File: src/rtl/pipe_ctrl_pkg.sv
// Shared types for the pipeline hazard sequencer: FSM states, register-index width
// and the bundle of per-stage enable/bubble strobes.
package pipe_ctrl_pkg;

  localparam int REG_W = 5;
  localparam logic [REG_W-1:0] REG_ZERO = '0;

  typedef enum logic [1:0] {
    RUN     = 2'd0,
    MEMWAIT = 2'd1,
    HALT    = 2'd2
  } state_e;

  typedef struct packed {
    logic pc_we;
    logic if_id_we;
    logic id_ex_we;
    logic ex_mem_we;
    logic mem_wb_we;
    logic flush_if;
    logic nop_id;
    logic stall_nop;
  } ctrl_t;

  // Strobes for a pipeline that is free to advance: a flush kills IF/ID and
  // wins over a load-use stall, since the stalled ID instruction dies anyway.
  function automatic ctrl_t resolve_ctrl(input logic flush, input logic load_use);
    ctrl_t c;
    c = '{pc_we: 1'b1, if_id_we: 1'b1, id_ex_we: 1'b1, ex_mem_we: 1'b1,
          mem_wb_we: 1'b1, flush_if: 1'b0, nop_id: 1'b0, stall_nop: 1'b0};
    if (flush) begin
      c.flush_if = 1'b1;
      c.nop_id   = 1'b1;
    end else if (load_use) begin
      c.pc_we     = 1'b0;
      c.if_id_we  = 1'b0;
      c.nop_id    = 1'b1;
      c.stall_nop = 1'b1;
    end
    return c;
  endfunction

endpackage

File: src/rtl/load_use_detect.sv
// Flags a load in EX whose destination is read by the instruction in ID.
module load_use_detect
  import pipe_ctrl_pkg::*;
(
  input  logic [REG_W-1:0] rs1_ID,
  input  logic [REG_W-1:0] rs2_ID,
  input  logic             use_rs1_ID,
  input  logic             use_rs2_ID,
  input  logic [REG_W-1:0] RegDest_EX,
  input  logic             MemRead_EX,
  output logic             load_use
);

  logic hit_rs1;
  logic hit_rs2;

  assign hit_rs1  = use_rs1_ID && (rs1_ID == RegDest_EX);
  assign hit_rs2  = use_rs2_ID && (rs2_ID == RegDest_EX);
  // r0 is hardwired to zero, so a load targeting it never produces a dependency.
  assign load_use = MemRead_EX && (RegDest_EX != REG_ZERO) && (hit_rs1 || hit_rs2);

endmodule

File: src/rtl/pipe_hazard_ctrl.sv
// Pipeline hazard sequencer: stage enables, bubbles and flushes for load-use,
// branch/jump, data-memory wait and halt. Define PIPE_PERF_CNT_EN for perf counters.
module pipe_hazard_ctrl
  import pipe_ctrl_pkg::*;
#(
  parameter int MEM_WAIT_MAX = 8,
  parameter int CNT_W        = 32
) (
  input  logic             CLK,
  input  logic             RSTn,
  input  logic [REG_W-1:0] rs1_ID,
  input  logic [REG_W-1:0] rs2_ID,
  input  logic             use_rs1_ID,
  input  logic             use_rs2_ID,
  input  logic [REG_W-1:0] RegDest_EX,
  input  logic             MemRead_EX,
  input  logic             is_taken_EX,
  input  logic             is_jmp_EX,
  input  logic             mem_req_MEM,
  input  logic             mem_ready,
  input  logic             halt_req,
  output logic             PC_WE,
  output logic             IF_ID_WE,
  output logic             ID_EX_WE,
  output logic             EX_MEM_WE,
  output logic             MEM_WB_WE,
  output logic             flush_IF,
  output logic             nop_ID,
  output logic             stall_nop_ID,
  output logic             halted,
  output logic             mem_timeout,
  output logic [CNT_W-1:0] stall_cnt,
  output logic [CNT_W-1:0] flush_cnt,
  output logic [CNT_W-1:0] memwait_cnt
);

  localparam logic [7:0] WAIT_MAX = 8'(MEM_WAIT_MAX);

  state_e     state_q, state_d;
  logic [7:0] wait_q, wait_d;
  logic       timeout_q, timeout_d;
  logic       timeout_now;
  logic       load_use;
  logic       flush;
  logic       is_stall;
  logic       is_flush;
  ctrl_t      ctrl;

  load_use_detect u_load_use_detect (
    .rs1_ID     (rs1_ID),
    .rs2_ID     (rs2_ID),
    .use_rs1_ID (use_rs1_ID),
    .use_rs2_ID (use_rs2_ID),
    .RegDest_EX (RegDest_EX),
    .MemRead_EX (MemRead_EX),
    .load_use   (load_use)
  );

  assign flush = is_taken_EX || is_jmp_EX;

  // NOTE: every variable gets a default before the case so no path leaves it unassigned (no latches).
  always_comb begin
    state_d     = state_q;
    wait_d      = wait_q;
    timeout_d   = timeout_q;
    timeout_now = 1'b0;
    is_stall    = 1'b0;
    is_flush    = 1'b0;
    ctrl        = '0;
    unique case (state_q)
      RUN: begin
        if (halt_req) begin
          state_d = HALT;
        end else if (mem_req_MEM && !mem_ready) begin
          state_d = MEMWAIT;
          wait_d  = 8'd1;
        end else begin
          ctrl     = resolve_ctrl(flush, load_use);
          is_flush = flush;
          is_stall = !flush && load_use;
        end
      end
      MEMWAIT: begin
        // halt_req is deliberately not looked at until the access completes.
        if (mem_ready) begin
          ctrl     = resolve_ctrl(flush, load_use);
          is_flush = flush;
          is_stall = !flush && load_use;
          state_d  = RUN;
          wait_d   = 8'd0;
        end else if (wait_q == WAIT_MAX) begin
          timeout_now = 1'b1;
          timeout_d   = 1'b1;
          state_d     = HALT;
        end else begin
          wait_d = wait_q + 8'd1;
        end
      end
      HALT: ;
      default: state_d = RUN;
    endcase
  end

  // NOTE: sequential state uses non-blocking assignments so all flops sample the same pre-edge values.
  always_ff @(posedge CLK or negedge RSTn) begin
    if (!RSTn) begin
      state_q   <= RUN;
      wait_q    <= 8'd0;
      timeout_q <= 1'b0;
    end else begin
      state_q   <= state_d;
      wait_q    <= wait_d;
      timeout_q <= timeout_d;
    end
  end

  // Reset overrides the strobes directly so the pipeline is held the instant RSTn drops.
  assign PC_WE        = RSTn && ctrl.pc_we;
  assign IF_ID_WE     = RSTn && ctrl.if_id_we;
  assign ID_EX_WE     = RSTn && ctrl.id_ex_we;
  assign EX_MEM_WE    = RSTn && ctrl.ex_mem_we;
  assign MEM_WB_WE    = RSTn && ctrl.mem_wb_we;
  assign flush_IF     = !RSTn || ctrl.flush_if;
  assign nop_ID       = !RSTn || ctrl.nop_id;
  assign stall_nop_ID = RSTn && ctrl.stall_nop;
  assign halted       = (state_q == HALT);
  assign mem_timeout  = timeout_q || timeout_now;

`ifdef PIPE_PERF_CNT_EN
  localparam logic [CNT_W-1:0] CNT_ONE = CNT_W'(1);

  logic [CNT_W-1:0] stall_cnt_q, stall_cnt_d;
  logic [CNT_W-1:0] flush_cnt_q, flush_cnt_d;
  logic [CNT_W-1:0] memwait_cnt_q, memwait_cnt_d;

  // Saturating counters; HALT produces no events, so they freeze there naturally.
  always_comb begin
    stall_cnt_d   = stall_cnt_q;
    flush_cnt_d   = flush_cnt_q;
    memwait_cnt_d = memwait_cnt_q;
    if (is_stall && (stall_cnt_q != '1))
      stall_cnt_d = stall_cnt_q + CNT_ONE;
    if (is_flush && (flush_cnt_q != '1))
      flush_cnt_d = flush_cnt_q + CNT_ONE;
    if ((state_q == MEMWAIT) && (memwait_cnt_q != '1))
      memwait_cnt_d = memwait_cnt_q + CNT_ONE;
  end

  always_ff @(posedge CLK or negedge RSTn) begin
    if (!RSTn) begin
      stall_cnt_q   <= '0;
      flush_cnt_q   <= '0;
      memwait_cnt_q <= '0;
    end else begin
      stall_cnt_q   <= stall_cnt_d;
      flush_cnt_q   <= flush_cnt_d;
      memwait_cnt_q <= memwait_cnt_d;
    end
  end

  assign stall_cnt   = stall_cnt_q;
  assign flush_cnt   = flush_cnt_q;
  assign memwait_cnt = memwait_cnt_q;
`else
  logic unused_perf;
  assign unused_perf = ^{is_stall, is_flush};

  assign stall_cnt   = '0;
  assign flush_cnt   = '0;
  assign memwait_cnt = '0;
`endif

endmodule
File: config.mk
export PLATFORM = ihp-sg13g2
export DESIGN_NAME = pipe_hazard_ctrl
export DESIGN_NICKNAME = d
export VERILOG_FILES = /design/src/rtl/pipe_ctrl_pkg.sv /design/src/rtl/load_use_detect.sv /design/src/rtl/pipe_hazard_ctrl.sv
export SDC_FILE = /design/constraint.sdc
export NUM_CORES = 1
export LEC_CHECK = 0
export BUFFER_PORTS_ARGS = -buffer_cell sg13g2_buf_2
export CORE_ASPECT_RATIO = 1.25
export CORE_MARGIN = 24
export CORE_UTILIZATION = 25
export CTS_CLUSTER_DIAMETER = 200
export DETAILED_ROUTE_END_ITERATION = 8
export GPL_TIMING_DRIVEN = 0
export PLACE_DENSITY = 0.63
export SYNTH_ARGS = -nofsm -noshare
export SYNTH_HDL_FRONTEND = slang
export SYNTH_SLANG_ARGS = --single-unit
File: constraint.sdc
create_clock -name CLK -period 1.35 [get_ports CLK]
set_clock_uncertainty 0.15 [all_clocks]
set_input_delay 0.0675 -clock CLK [delete_from_list [all_inputs] [get_ports CLK]]
set_output_delay 0.0675 -clock CLK [all_outputs]
set_load 0.05 [all_outputs]
# Word level (Yosys, flattened, before mapping)
# Cells that the tools add are included.
# op_classes
addsub	1
n_eq_ne	10
muxes	23
bitwise_logic	2
reduce_logical	24
# op_table
cell	count
2-to-1 mux 8 bit	7
one-hot mux 8 bit (2 select lines)	2
2-to-1 mux 2 bit	7
logical AND 1 bit	11
== test 5 bit	2
!= test 3 bit (second input constant)	3
adder 8 x 1 -> 8 bit (second input constant)	1
== test 8 x 4 -> 1 bit (second input constant)	1
2-to-1 mux 1 bit	6
one-hot mux 2 bit (3 select lines)	1
AND reduction 3 bit	2
logical OR 1 bit	5
nonzero test 5 bit	1
!= test 2 bit (second input constant)	2
AND reduction 4 bit	1
== test 2 x 1 -> 1 bit (second input constant)	1
== test 2 bit (second input constant)	1
logical NOT 1 bit	2
logical NOT 2 bit	1
inverter 1 bit	2
nonzero test 2 bit	1
# word_totals
reg_bits	11
in_bits	25

# Depth between registers and ports, before layout
# Gate-level depths: netlist (run 1).
# depth
word_depth	10
mapped_depth	6
mapped_depth_nobuf	5

# Hierarchy
# A second synthesis (run 1) with hierarchy kept.
# unflattened
cells_unflattened	203
hier_area_um2	2204.5
# by_module_without_submodules
module	instances	cells_each	area_each_um2
pipe_hazard_ctrl	1	186	1963.1
load_use_detect	1	17	241.3

# Worst setup path after synthesis (run 1)
# No wires, ideal clock.
# synth_path
path_kind	reg-to-output
start	reg state_q[0]
end	out PC_WE
arrival_ns	1.270
setup_slack_ns	-0.137
path_stages_with_launch	6
n_path_buf	1
cell_sequence	dfrbpq_1 -> or2_1 -> a221oi_1 -> nand2_2 -> a21oi_1 -> buf_1
# synth_between
elab_chain_len	3
word_cells_on_any_way	4
# synth_rtl
element	line	text
start, declared	pipe_hazard_ctrl.sv:39	state_e state_q, state_d;
start signal, assigned	pipe_hazard_ctrl.sv:111	state_q <= state_d;
== test 2 x 1 -> 1 bit / logical NOT 2 bit (equally long branches)	pipe_hazard_ctrl.sv:70	unique case (state_q)
one-hot mux 8 bit (2 select lines) (*)	pipe_hazard_ctrl.sv:70	
logical AND 1 bit (*)	pipe_hazard_ctrl.sv:118	assign PC_WE = RSTn && ctrl.pc_we;
end, declared	pipe_hazard_ctrl.sv:22	output logic PC_WE,
# Every way passes the cells marked *; elsewhere a longest branch is shown, timed or not.

# Final worst setup path (run 1)
# layout_path
start	reg state_q[0]
end	out halted
# layout_between
elab_chain_len	1
# layout_rtl
element	line	text
== test 2 bit	pipe_hazard_ctrl.sv:126	assign halted = (state_q == HALT);
end, declared	pipe_hazard_ctrl.sv:30	output logic halted,
# Every way passes these cells.

==> out/qor.log, run 1 <==
[sta] Final Hold Fails 0
[sta] fmax 0.725 GHz
[drt] amount of wire on Metal3 after detailed routing 3200 um
[setup_path] crit-path most repeated cell sg13g2_buf_1
[global_route] global route hottest layer Metal2
[setup_path] Slowest-stage cell, CP sg13g2_dfrbpq_2
[global_route] Metal4 usage in global routing 0%
[placement] count of buffers from port buffering 34
[die] height of the chip 151 um
[status] violated checks negative setup slack
[synth] Post-Syn Area per Cell 10.7 um2
[global_route] largest net degree at the start of global routing 9
[drt] iteration count of the initial detailed-routing pass 4
[sta] Max transition margin 89.3%
[setup_path] critical register-to-register path startpoint wait_q[0]$_DFFE_PN0P_
[min_path] destination of the worst hold path wait_q[0]$_DFFE_PN0P_
[min_path] WHS Path Cells 4
[setup_path] destination of the worst register-to-register timing path wait_q[7]$_DFFE_PN0P_
[drt] total wire length 7340 um
[die] tap cells 0
[min_path] Hold Crit Class in -> reg
[setup_path] worst endpoint required time 1130 ps
[synth] share of the yosys chip area belonging to registers 25.2%
[min_path] start point of the worst min-delay path mem_ready
[die] Cell Rows 26
[power] total power after layout 1030 uW
[sta] pins over their fanout limit 0
[synth] cell count after synthesis 199
[setup_path] list of cells traversed by the critical path buf_1 > buf_1 > buf_1 > buf_1 > buf_1 > buf_1 > buf_1 > buf_1 > buf_1 > nor2b_1 > buf_4
[global_route] Metal2 track utilization from global routing 11.9%
[clock_network] Clock Root Buffer sg13g2_buf_4
[clock_network] clock sink count 11
[drt] number of vias per cell 3.54
[sta] count of final max-slew check failures 0
[clock_network] buffer levels on the longest clock path 2
[drt] First DRT Iteration DRCs 60
[global_route] number of antenna violations at the first check in global routing 0
[setup_path] biggest cell delay along the critical path 200 ps
[cells_and_area] area growth from synthesis to layout 61.1%
[clock_network] Num CTS Buffers 3
[drt] total number of vias 1240
[die] Core ar. 8110 um2
[setup_path] largest driver fanout on the critical path 5
[cells_and_area] Layout Utilization 42.4%
[drt] number of remaining DRC errors 0
[sta] unrepaired setup endpoints after global routing true
[sta] final setup margin -30.2 ps
[die] Die X-Extent 131 um
[synth] Seq cells post-synth 11
[placement] post-placement cell count 330
[sta] post-route worst hold slack 35.9 ps
[drt] Metal2 Wirelength 4080 um
[setup_path] critical path start-end classification reg -> out
[cells_and_area] Final Non-Filler Cells 350
[setup_path] data arrival time of the worst path 1160 ps
[drt] routed wirelength normalized by instance count 21.0 um
[sta] # setup viols final 3
[setup_path] type of origin of the critical path flop
[placement] final HPWL from detailed placement 6290 um
[clock_network] CTS tree done
[placement] routability congestion estimate 0.584
[clock_network] clock-pin slew on the worst setup and hold paths 40 ps
[die] die footprint 19800 um2
[power] Peak VDD IR 1.98 mV
[synth] count of unique library cells instantiated by Yosys 26
[cells_and_area] # fillers 543
[sta] post-layout minimum cycle time 1380 ps
[clock_network] # H-tree levels 1
[setup_path] flop-to-flop setup slack 180 ps
[drt] amount of wire on Metal4 after detailed routing 55 um
[setup_path] sort of element at the end of the critical path primary output
[cells_and_area] count of nets after finishing 376
[global_route] number of global-route vias before repair 1313
[power] Power per Cell Area 300 nW/um2
[sta] Final Cycle Share 102%
[drt] Post-DRT Antenna Nets 0
[clock_network] Skew-Pair Late Insertion Delay 170 ps
[status] outcome finished with violations
[global_route] wire length of the first global-routing pass 10100 um
[global_route] sum of overflow across all layers after global routing 0
[die] Top-Level Pins 131
[sta] transition time at the pin with the least slew margin 268 ps
[global_route] Metal3 track demand over resource in global routing 7.66%
[synth] Yosys warnings 1
[global_route] aggregate global-route resource usage 4.76%
[power] leakage power total 0.304 uW
[cells_and_area] antenna cells 0
[synth] post-synth design cell area 2140 um2
[job] max-cap violations 0
[cells_and_area] fraction of final layout cells sized beyond drive strength 1 13.7%
[setup_path] number of cells traversed by the worst register-to-register path 6
[die] initial core utilization 26.3%
## layout by cell type, fill, tap and decap left out, types with 4 or more instances in the layout
| cell type | netlist | final |
|---|---|---|
| sg13g2_buf_1 | 100 | 114 |
| sg13g2_tielo | 1 | 96 |
| sg13g2_buf_2 | 0 | 27 |
| sg13g2_o21ai_1 | 11 | 11 |
| sg13g2_inv_1 | 9 | 10 |
| sg13g2_dfrbpq_1 | 11 | 10 |
| sg13g2_xor2_1 | 8 | 8 |
| sg13g2_nand2_1 | 10 | 8 |
| sg13g2_buf_4 | 0 | 8 |
| sg13g2_nor2_1 | 6 | 6 |
| sg13g2_a21oi_1 | 6 | 5 |
| sg13g2_buf_8 | 1 | 5 |
| sg13g2_and2_1 | 4 | 4 |
## per-layer routing
| metal | up-vias | part of all wire [%] |
|---|---|---|
| Metal5 | - | 0 |
| Metal4 | 0 | 0.75 |
| Metal3 | 11 | 44 |
| Metal2 | 472 | 56 |
| Metal1 | 757 | - |
## cell type report
| cell class | count | area, um2 | share of cell area (%) |
|---|---|---|---|
| multi-input combinational | 77 | 813 | 23.6 |
| inverter | 9 | 49.0 | 1.42 |
| timing repair buffer | 52 | 544 | 15.8 |
| clock inverter | 1 | 5.44 | 0.158 |
| clock buffer | 3 | 43.5 | 1.26 |
| buffer | 101 | 751 | 21.8 |
| tie | 96 | 697 | 20.2 |
| sequential | 11 | 541 | 15.7 |
## through the flow
stage | TNS (ps) | area, um2 | worst slack, ps
5_1_grt | -677 | 3440 | -118
3_5_place_dp | 0 | 3160 | 93.6
2_1_floorplan | 0 | 2830 | 39.8
4_1_cts | 0 | 3270 | 4.82
6_report | -45.3 | 3440 | -30.2
3_3_place_gp | 0 | 3140 | 102
## state kept, by name, summed over array words and instances (netlist names)
register	cells
wait_q	8
state_q	2
timeout_q	1
## cell families after synthesis
kind of cell	after synthesis	share of synthesized area (%)
AND/OR/NAND/NOR	43	19.0
AO/OA/AOI/OAI	23	10.6
buffers and inverters	110	37.4
flip-flops	11	25.2
other	1	0.340
XOR/XNOR	11	7.47
## critical path, delay by kind of cell (launching register included)
family	cells	cell delay (ps)
buffers and inverters	10	730
and+or+nand+nor	1	60
DFF	1	200
## power breakdown
group / internal [uW] / total (uW) / switching, uW
logic: 88.2 / 421 / 333
registers: 446 / 457 / 11.2
clock network: 83.9 / 155 / 71.2
total: 618 / 1030 / 415
## cell usage after synthesis
cell,n,share of area (%)
sg13g2_nor2b_1,2,0.85
sg13g2_inv_1,9,2.3
sg13g2_or2_1,3,1.3
sg13g2_o21ai_1,11,4.7
sg13g2_buf_1,100,34
sg13g2_a21oi_1,6,2.5
sg13g2_nand2_2,1,0.51
sg13g2_nor3_1,3,1.3
sg13g2_and2_1,4,1.7
sg13g2_nand3_1,3,1.3
sg13g2_xnor2_1,3,2.0
sg13g2_nor4_1,2,1.0
sg13g2_nor2_1,6,2.0
sg13g2_a221oi_1,1,0.68
sg13g2_buf_8,1,1.1
sg13g2_or4_1,1,0.68
sg13g2_nor4_2,2,2.0
sg13g2_tielo,1,0.34
sg13g2_a22oi_1,3,1.5
sg13g2_a21o_1,2,1.2
sg13g2_nand4_1,2,1.0
sg13g2_dfrbpq_1,11,25
sg13g2_xor2_1,8,5.4
sg13g2_and4_1,1,0.68
sg13g2_nand2_1,10,3.4
sg13g2_nand2b_1,3,1.3
## how the worst max path moves through the flow
stage / start / end / slack (ps) / cells past startpoint
6_report: state_q[0]$_DFFE_PN0P_ / halted / -30 / 11
3_5_place_dp: state_q[0]$_DFFE_PN0P_ / stall_nop_ID / 90 / 5
3_3_place_gp: state_q[0]$_DFFE_PN0P_ / stall_nop_ID / 100 / 5
2_1_floorplan: state_q[0]$_DFFE_PN0P_ / PC_WE / 40 / 5
4_1_cts: state_q[0]$_DFFE_PN0P_ / stall_nop_ID / 5 / 5
5_1_grt: state_q[0]$_DFFE_PN0P_ / halted / -120 / 11
## timing repair
action | in CTS | in global routing
hold buffers | 2 | 0
cloned | 0 | 0
resized for setup | 4 | 14
endpoints found under the hold margin | 2 | 0
pin swaps | 3 | 4
setup buffers | 1 | 13
setup endpoints to repair | 7 | 9
No activity file was read; power rests on OpenSTA's default activity.
==> run 2: changes to the inputs <==
--- a/config.mk
+++ b/config.mk
@@ -8,11 +8,11 @@
 export BUFFER_PORTS_ARGS = -buffer_cell sg13g2_buf_2
 export CORE_ASPECT_RATIO = 1.25
 export CORE_MARGIN = 24
-export CORE_UTILIZATION = 25
+export CORE_UTILIZATION = 38
 export CTS_CLUSTER_DIAMETER = 200
 export DETAILED_ROUTE_END_ITERATION = 8
 export GPL_TIMING_DRIVEN = 0
-export PLACE_DENSITY = 0.63
+export PLACE_DENSITY = 0.87
 export SYNTH_ARGS = -nofsm -noshare
 export SYNTH_HDL_FRONTEND = slang
 export SYNTH_SLANG_ARGS = --single-unit
==> run 2 against run 1 <==
The run still ends with negative setup slack unresolved. Routed wire length decreased by 3.2%. Clock power hardly changed. Via count decreased by 4.6%. Final cell count is 2.0% lower. Hold slack got worse by 16 ps. Utilization increased by 21 points. Largest cell class unchanged. Highest routed layer unchanged.
==> out/qor.log, run 2 (synthesis gave the netlist of run 1 again) <==
[power] Power per Cell Area 309 nW/um2 [+2.9%]
[min_path] destination of the worst hold path wait_q[0]$_DFFE_PN0P_
[die] Die X-Extent 115 um [-12%]
[setup_path] critical path start-end classification reg -> out
[placement] post-placement cell count 330 [unchanged]
[setup_path] number of cells traversed by the worst register-to-register path 6 [unchanged]
[sta] post-layout minimum cycle time 1360 ps [-18.6 ps]
[global_route] sum of overflow across all layers after global routing 0 [unchanged]
[clock_network] Num CTS Buffers 3 [unchanged]
[global_route] number of antenna violations at the first check in global routing 0 [unchanged]
[drt] amount of wire on Metal4 after detailed routing 45 um [-18%]
[drt] total wire length 7100 um [-3.2%]
[cells_and_area] fraction of final layout cells sized beyond drive strength 1 13.1% [-0.59 points]
[die] height of the chip 132 um [-13%]
[cells_and_area] Final Non-Filler Cells 343 [-2.0%]
[drt] total number of vias 1183 [-4.6%]
[die] tap cells 0 [unchanged]
[power] total power after layout 1040 uW [+0.17%]
[global_route] wire length of the first global-routing pass 9790 um [-3.4%]
[min_path] Hold Crit Class in -> reg
[job] max-cap violations 0 [unchanged]
[clock_network] buffer levels on the longest clock path 2 [unchanged]
[die] die footprint 15200 um2 [-23%]
[die] Top-Level Pins 131 [unchanged]
[sta] post-route worst hold slack 20.4 ps [-15.5 ps]
[clock_network] Skew-Pair Late Insertion Delay 170 ps [about the same]
[drt] Metal2 Wirelength 4020 um [-1.5%]
[global_route] largest net degree at the start of global routing 9 [unchanged]
[die] Core ar. 5300 um2 [-35%]
[drt] routed wirelength normalized by instance count 20.7 um [-1.2%]
[min_path] WHS Path Cells 4 [unchanged]
[placement] routability congestion estimate 0.594 [+1.7%]
[global_route] aggregate global-route resource usage 6.25% [+1.5 points]
[sta] transition time at the pin with the least slew margin 255 ps [-13.5 ps]
[die] initial core utilization 40.4% [+14 points]
[clock_network] clock-pin slew on the worst setup and hold paths 40 ps [about the same]
[cells_and_area] Biggest register wait_q
[sta] Final Hold Fails 0 [unchanged]
[sta] Total Negative Setup Slacks -11.6 ps [+33.7 ps]
[cells_and_area] Layout Utilization 63.3% [+21 points]
[drt] First DRT Iteration DRCs 87 [+45%]
[setup_path] critical register-to-register path startpoint state_q[0]$_DFFE_PN0P_
[min_path] start point of the worst min-delay path mem_ready
[setup_path] largest driver fanout on the critical path 4 [-1]
[cells_and_area] biggest regs wait_q x8, state_q x2, timeout_q x1
[drt] Post-DRT Antenna Nets 0 [unchanged]
[cells_and_area] count of nets after finishing 369 [-1.9%]
[sta] final setup margin -11.6 ps [+18.6 ps]
[setup_path] data arrival time of the worst path 1140 ps [-20 ps]
[sta] # setup viols final 1 [-2]
[setup_path] worst endpoint required time 1130 ps [about the same]
[drt] number of vias per cell 3.45 [-2.6%]
[power] leakage power total 0.139 uW [-54%]
[cells_and_area] flip-flop count of the largest register after layout 8 [unchanged]
[cells_and_area] antenna cells 0 [unchanged]
[drt] number of remaining DRC errors 0 [unchanged]
[clock_network] clock sink count 11 [unchanged]
[cells_and_area] area growth from synthesis to layout 56.9%
[clock_network] # H-tree levels 1 [unchanged]
[drt] amount of wire on Metal3 after detailed routing 3030 um [-5.1%]
[setup_path] type of origin of the critical path flop
[clock_network] Clock Root Buffer sg13g2_buf_4
[placement] count of buffers from port buffering 34 [unchanged]
[setup_path] destination of the worst register-to-register timing path wait_q[5]$_DFFE_PN0P_
[clock_network] CTS tree done
[sta] count of final max-slew check failures 0 [unchanged]
[die] Cell Rows 21 [-19%]
[placement] final HPWL from detailed placement 6310 um [+0.37%]
[status] violated checks negative setup slack
[global_route] number of global-route vias before repair 1249 [-4.9%]
[sta] pins over their fanout limit 0 [unchanged]
[sta] Final Cycle Share 101% [-1.4 points]
[sta] fmax 0.734 GHz [+1.4%]
[setup_path] flop-to-flop setup slack 130 ps [-50 ps]
[cells_and_area] most used cells in the layout excluding fill and tap cells 107 x sg13g2_buf_1, 96 x sg13g2_tielo, 30 x sg13g2_buf_2, 11 x sg13g2_o21ai_1
[sta] Max transition margin 89.8% [+0.54 points]
[cells_and_area] most common cell after layout, fill and taps aside sg13g2_buf_1
[setup_path] sort of element at the end of the critical path primary output
[status] outcome finished with violations
[sta] unrepaired setup endpoints after global routing true
[power] Peak VDD IR 6.16 mV [+210%]
[drt] iteration count of the initial detailed-routing pass 4 [unchanged]
==> run 2: cell count changes in the layout (fill, tap and decap cells not counted), sizes merged <==
cell,delta
buf,-7
==> run 2: through the flow <==
step,setup slack [ps],cell area [um2]
floorplan,39.8,2830
global placement,91.3,3140
detailed placement,96.7,3160
CTS,7.36,3270
global route,-101,3350
finish,-11.6,3350
==> run 2: power by group <==
part	internal [uW]	switching, uW
sequential	446	9.56
clock	84.0	74.0
combinational	87.4	334
==> run 2: critical path: stages, from the launching register on <==
cell and delay, ps:
sg13g2_dfrbpq_2 200, sg13g2_or2_1 110, sg13g2_a221oi_1 120, sg13g2_buf_2 120
sg13g2_nand2_2 80, sg13g2_buf_1 100, sg13g2_a21oi_2 70, sg13g2_buf_2 100
sg13g2_buf_8 90
==> run 2: final cells by class <==
cell class              count  area (um2)
repair buffers             45         468
tie cells                  96         697
flip-flops and latches     11         541
clock buffers               3        43.5
clock inverters             1        5.44
fillers                   289        1940
multi-input cells          77         798
plain buffers             101         751
inverters                   9        49.0
==> run 2: worst max path at each step <==
| stage | from | endpoint | slack (ps) | depth (start not counted) |
|---|---|---|---|---|
| global placement | state_q[0]$_DFFE_PN0P_ | stall_nop_ID | 90 | 5 |
| global route | state_q[0]$_DFFE_PN0P_ | PC_WE | -100 | 8 |
| finish | state_q[0]$_DFFE_PN0P_ | PC_WE | -10 | 8 |
| detailed placement | state_q[0]$_DFFE_PN0P_ | stall_nop_ID | 100 | 5 |
| CTS | state_q[0]$_DFFE_PN0P_ | stall_nop_ID | 7 | 6 |
| floorplan | state_q[0]$_DFFE_PN0P_ | PC_WE | 40 | 5 |
==> run 2: layer usage <==
metal	share of wire (%)	GRT usage, %	vias to the layer above
Metal5	0	0	-
Metal1	-	-	743
Metal3	43	9.83	15
Metal2	57	15.7	425
Metal4	0.63	0	0
==> run 2: timing repair <==
item,CTS,global route
resized for setup,3,8
pin swaps,2,2
hold buffers,2,0
setup buffers,2,5
setup endpoints to repair,7,8
hold endpoints to repair,2,0
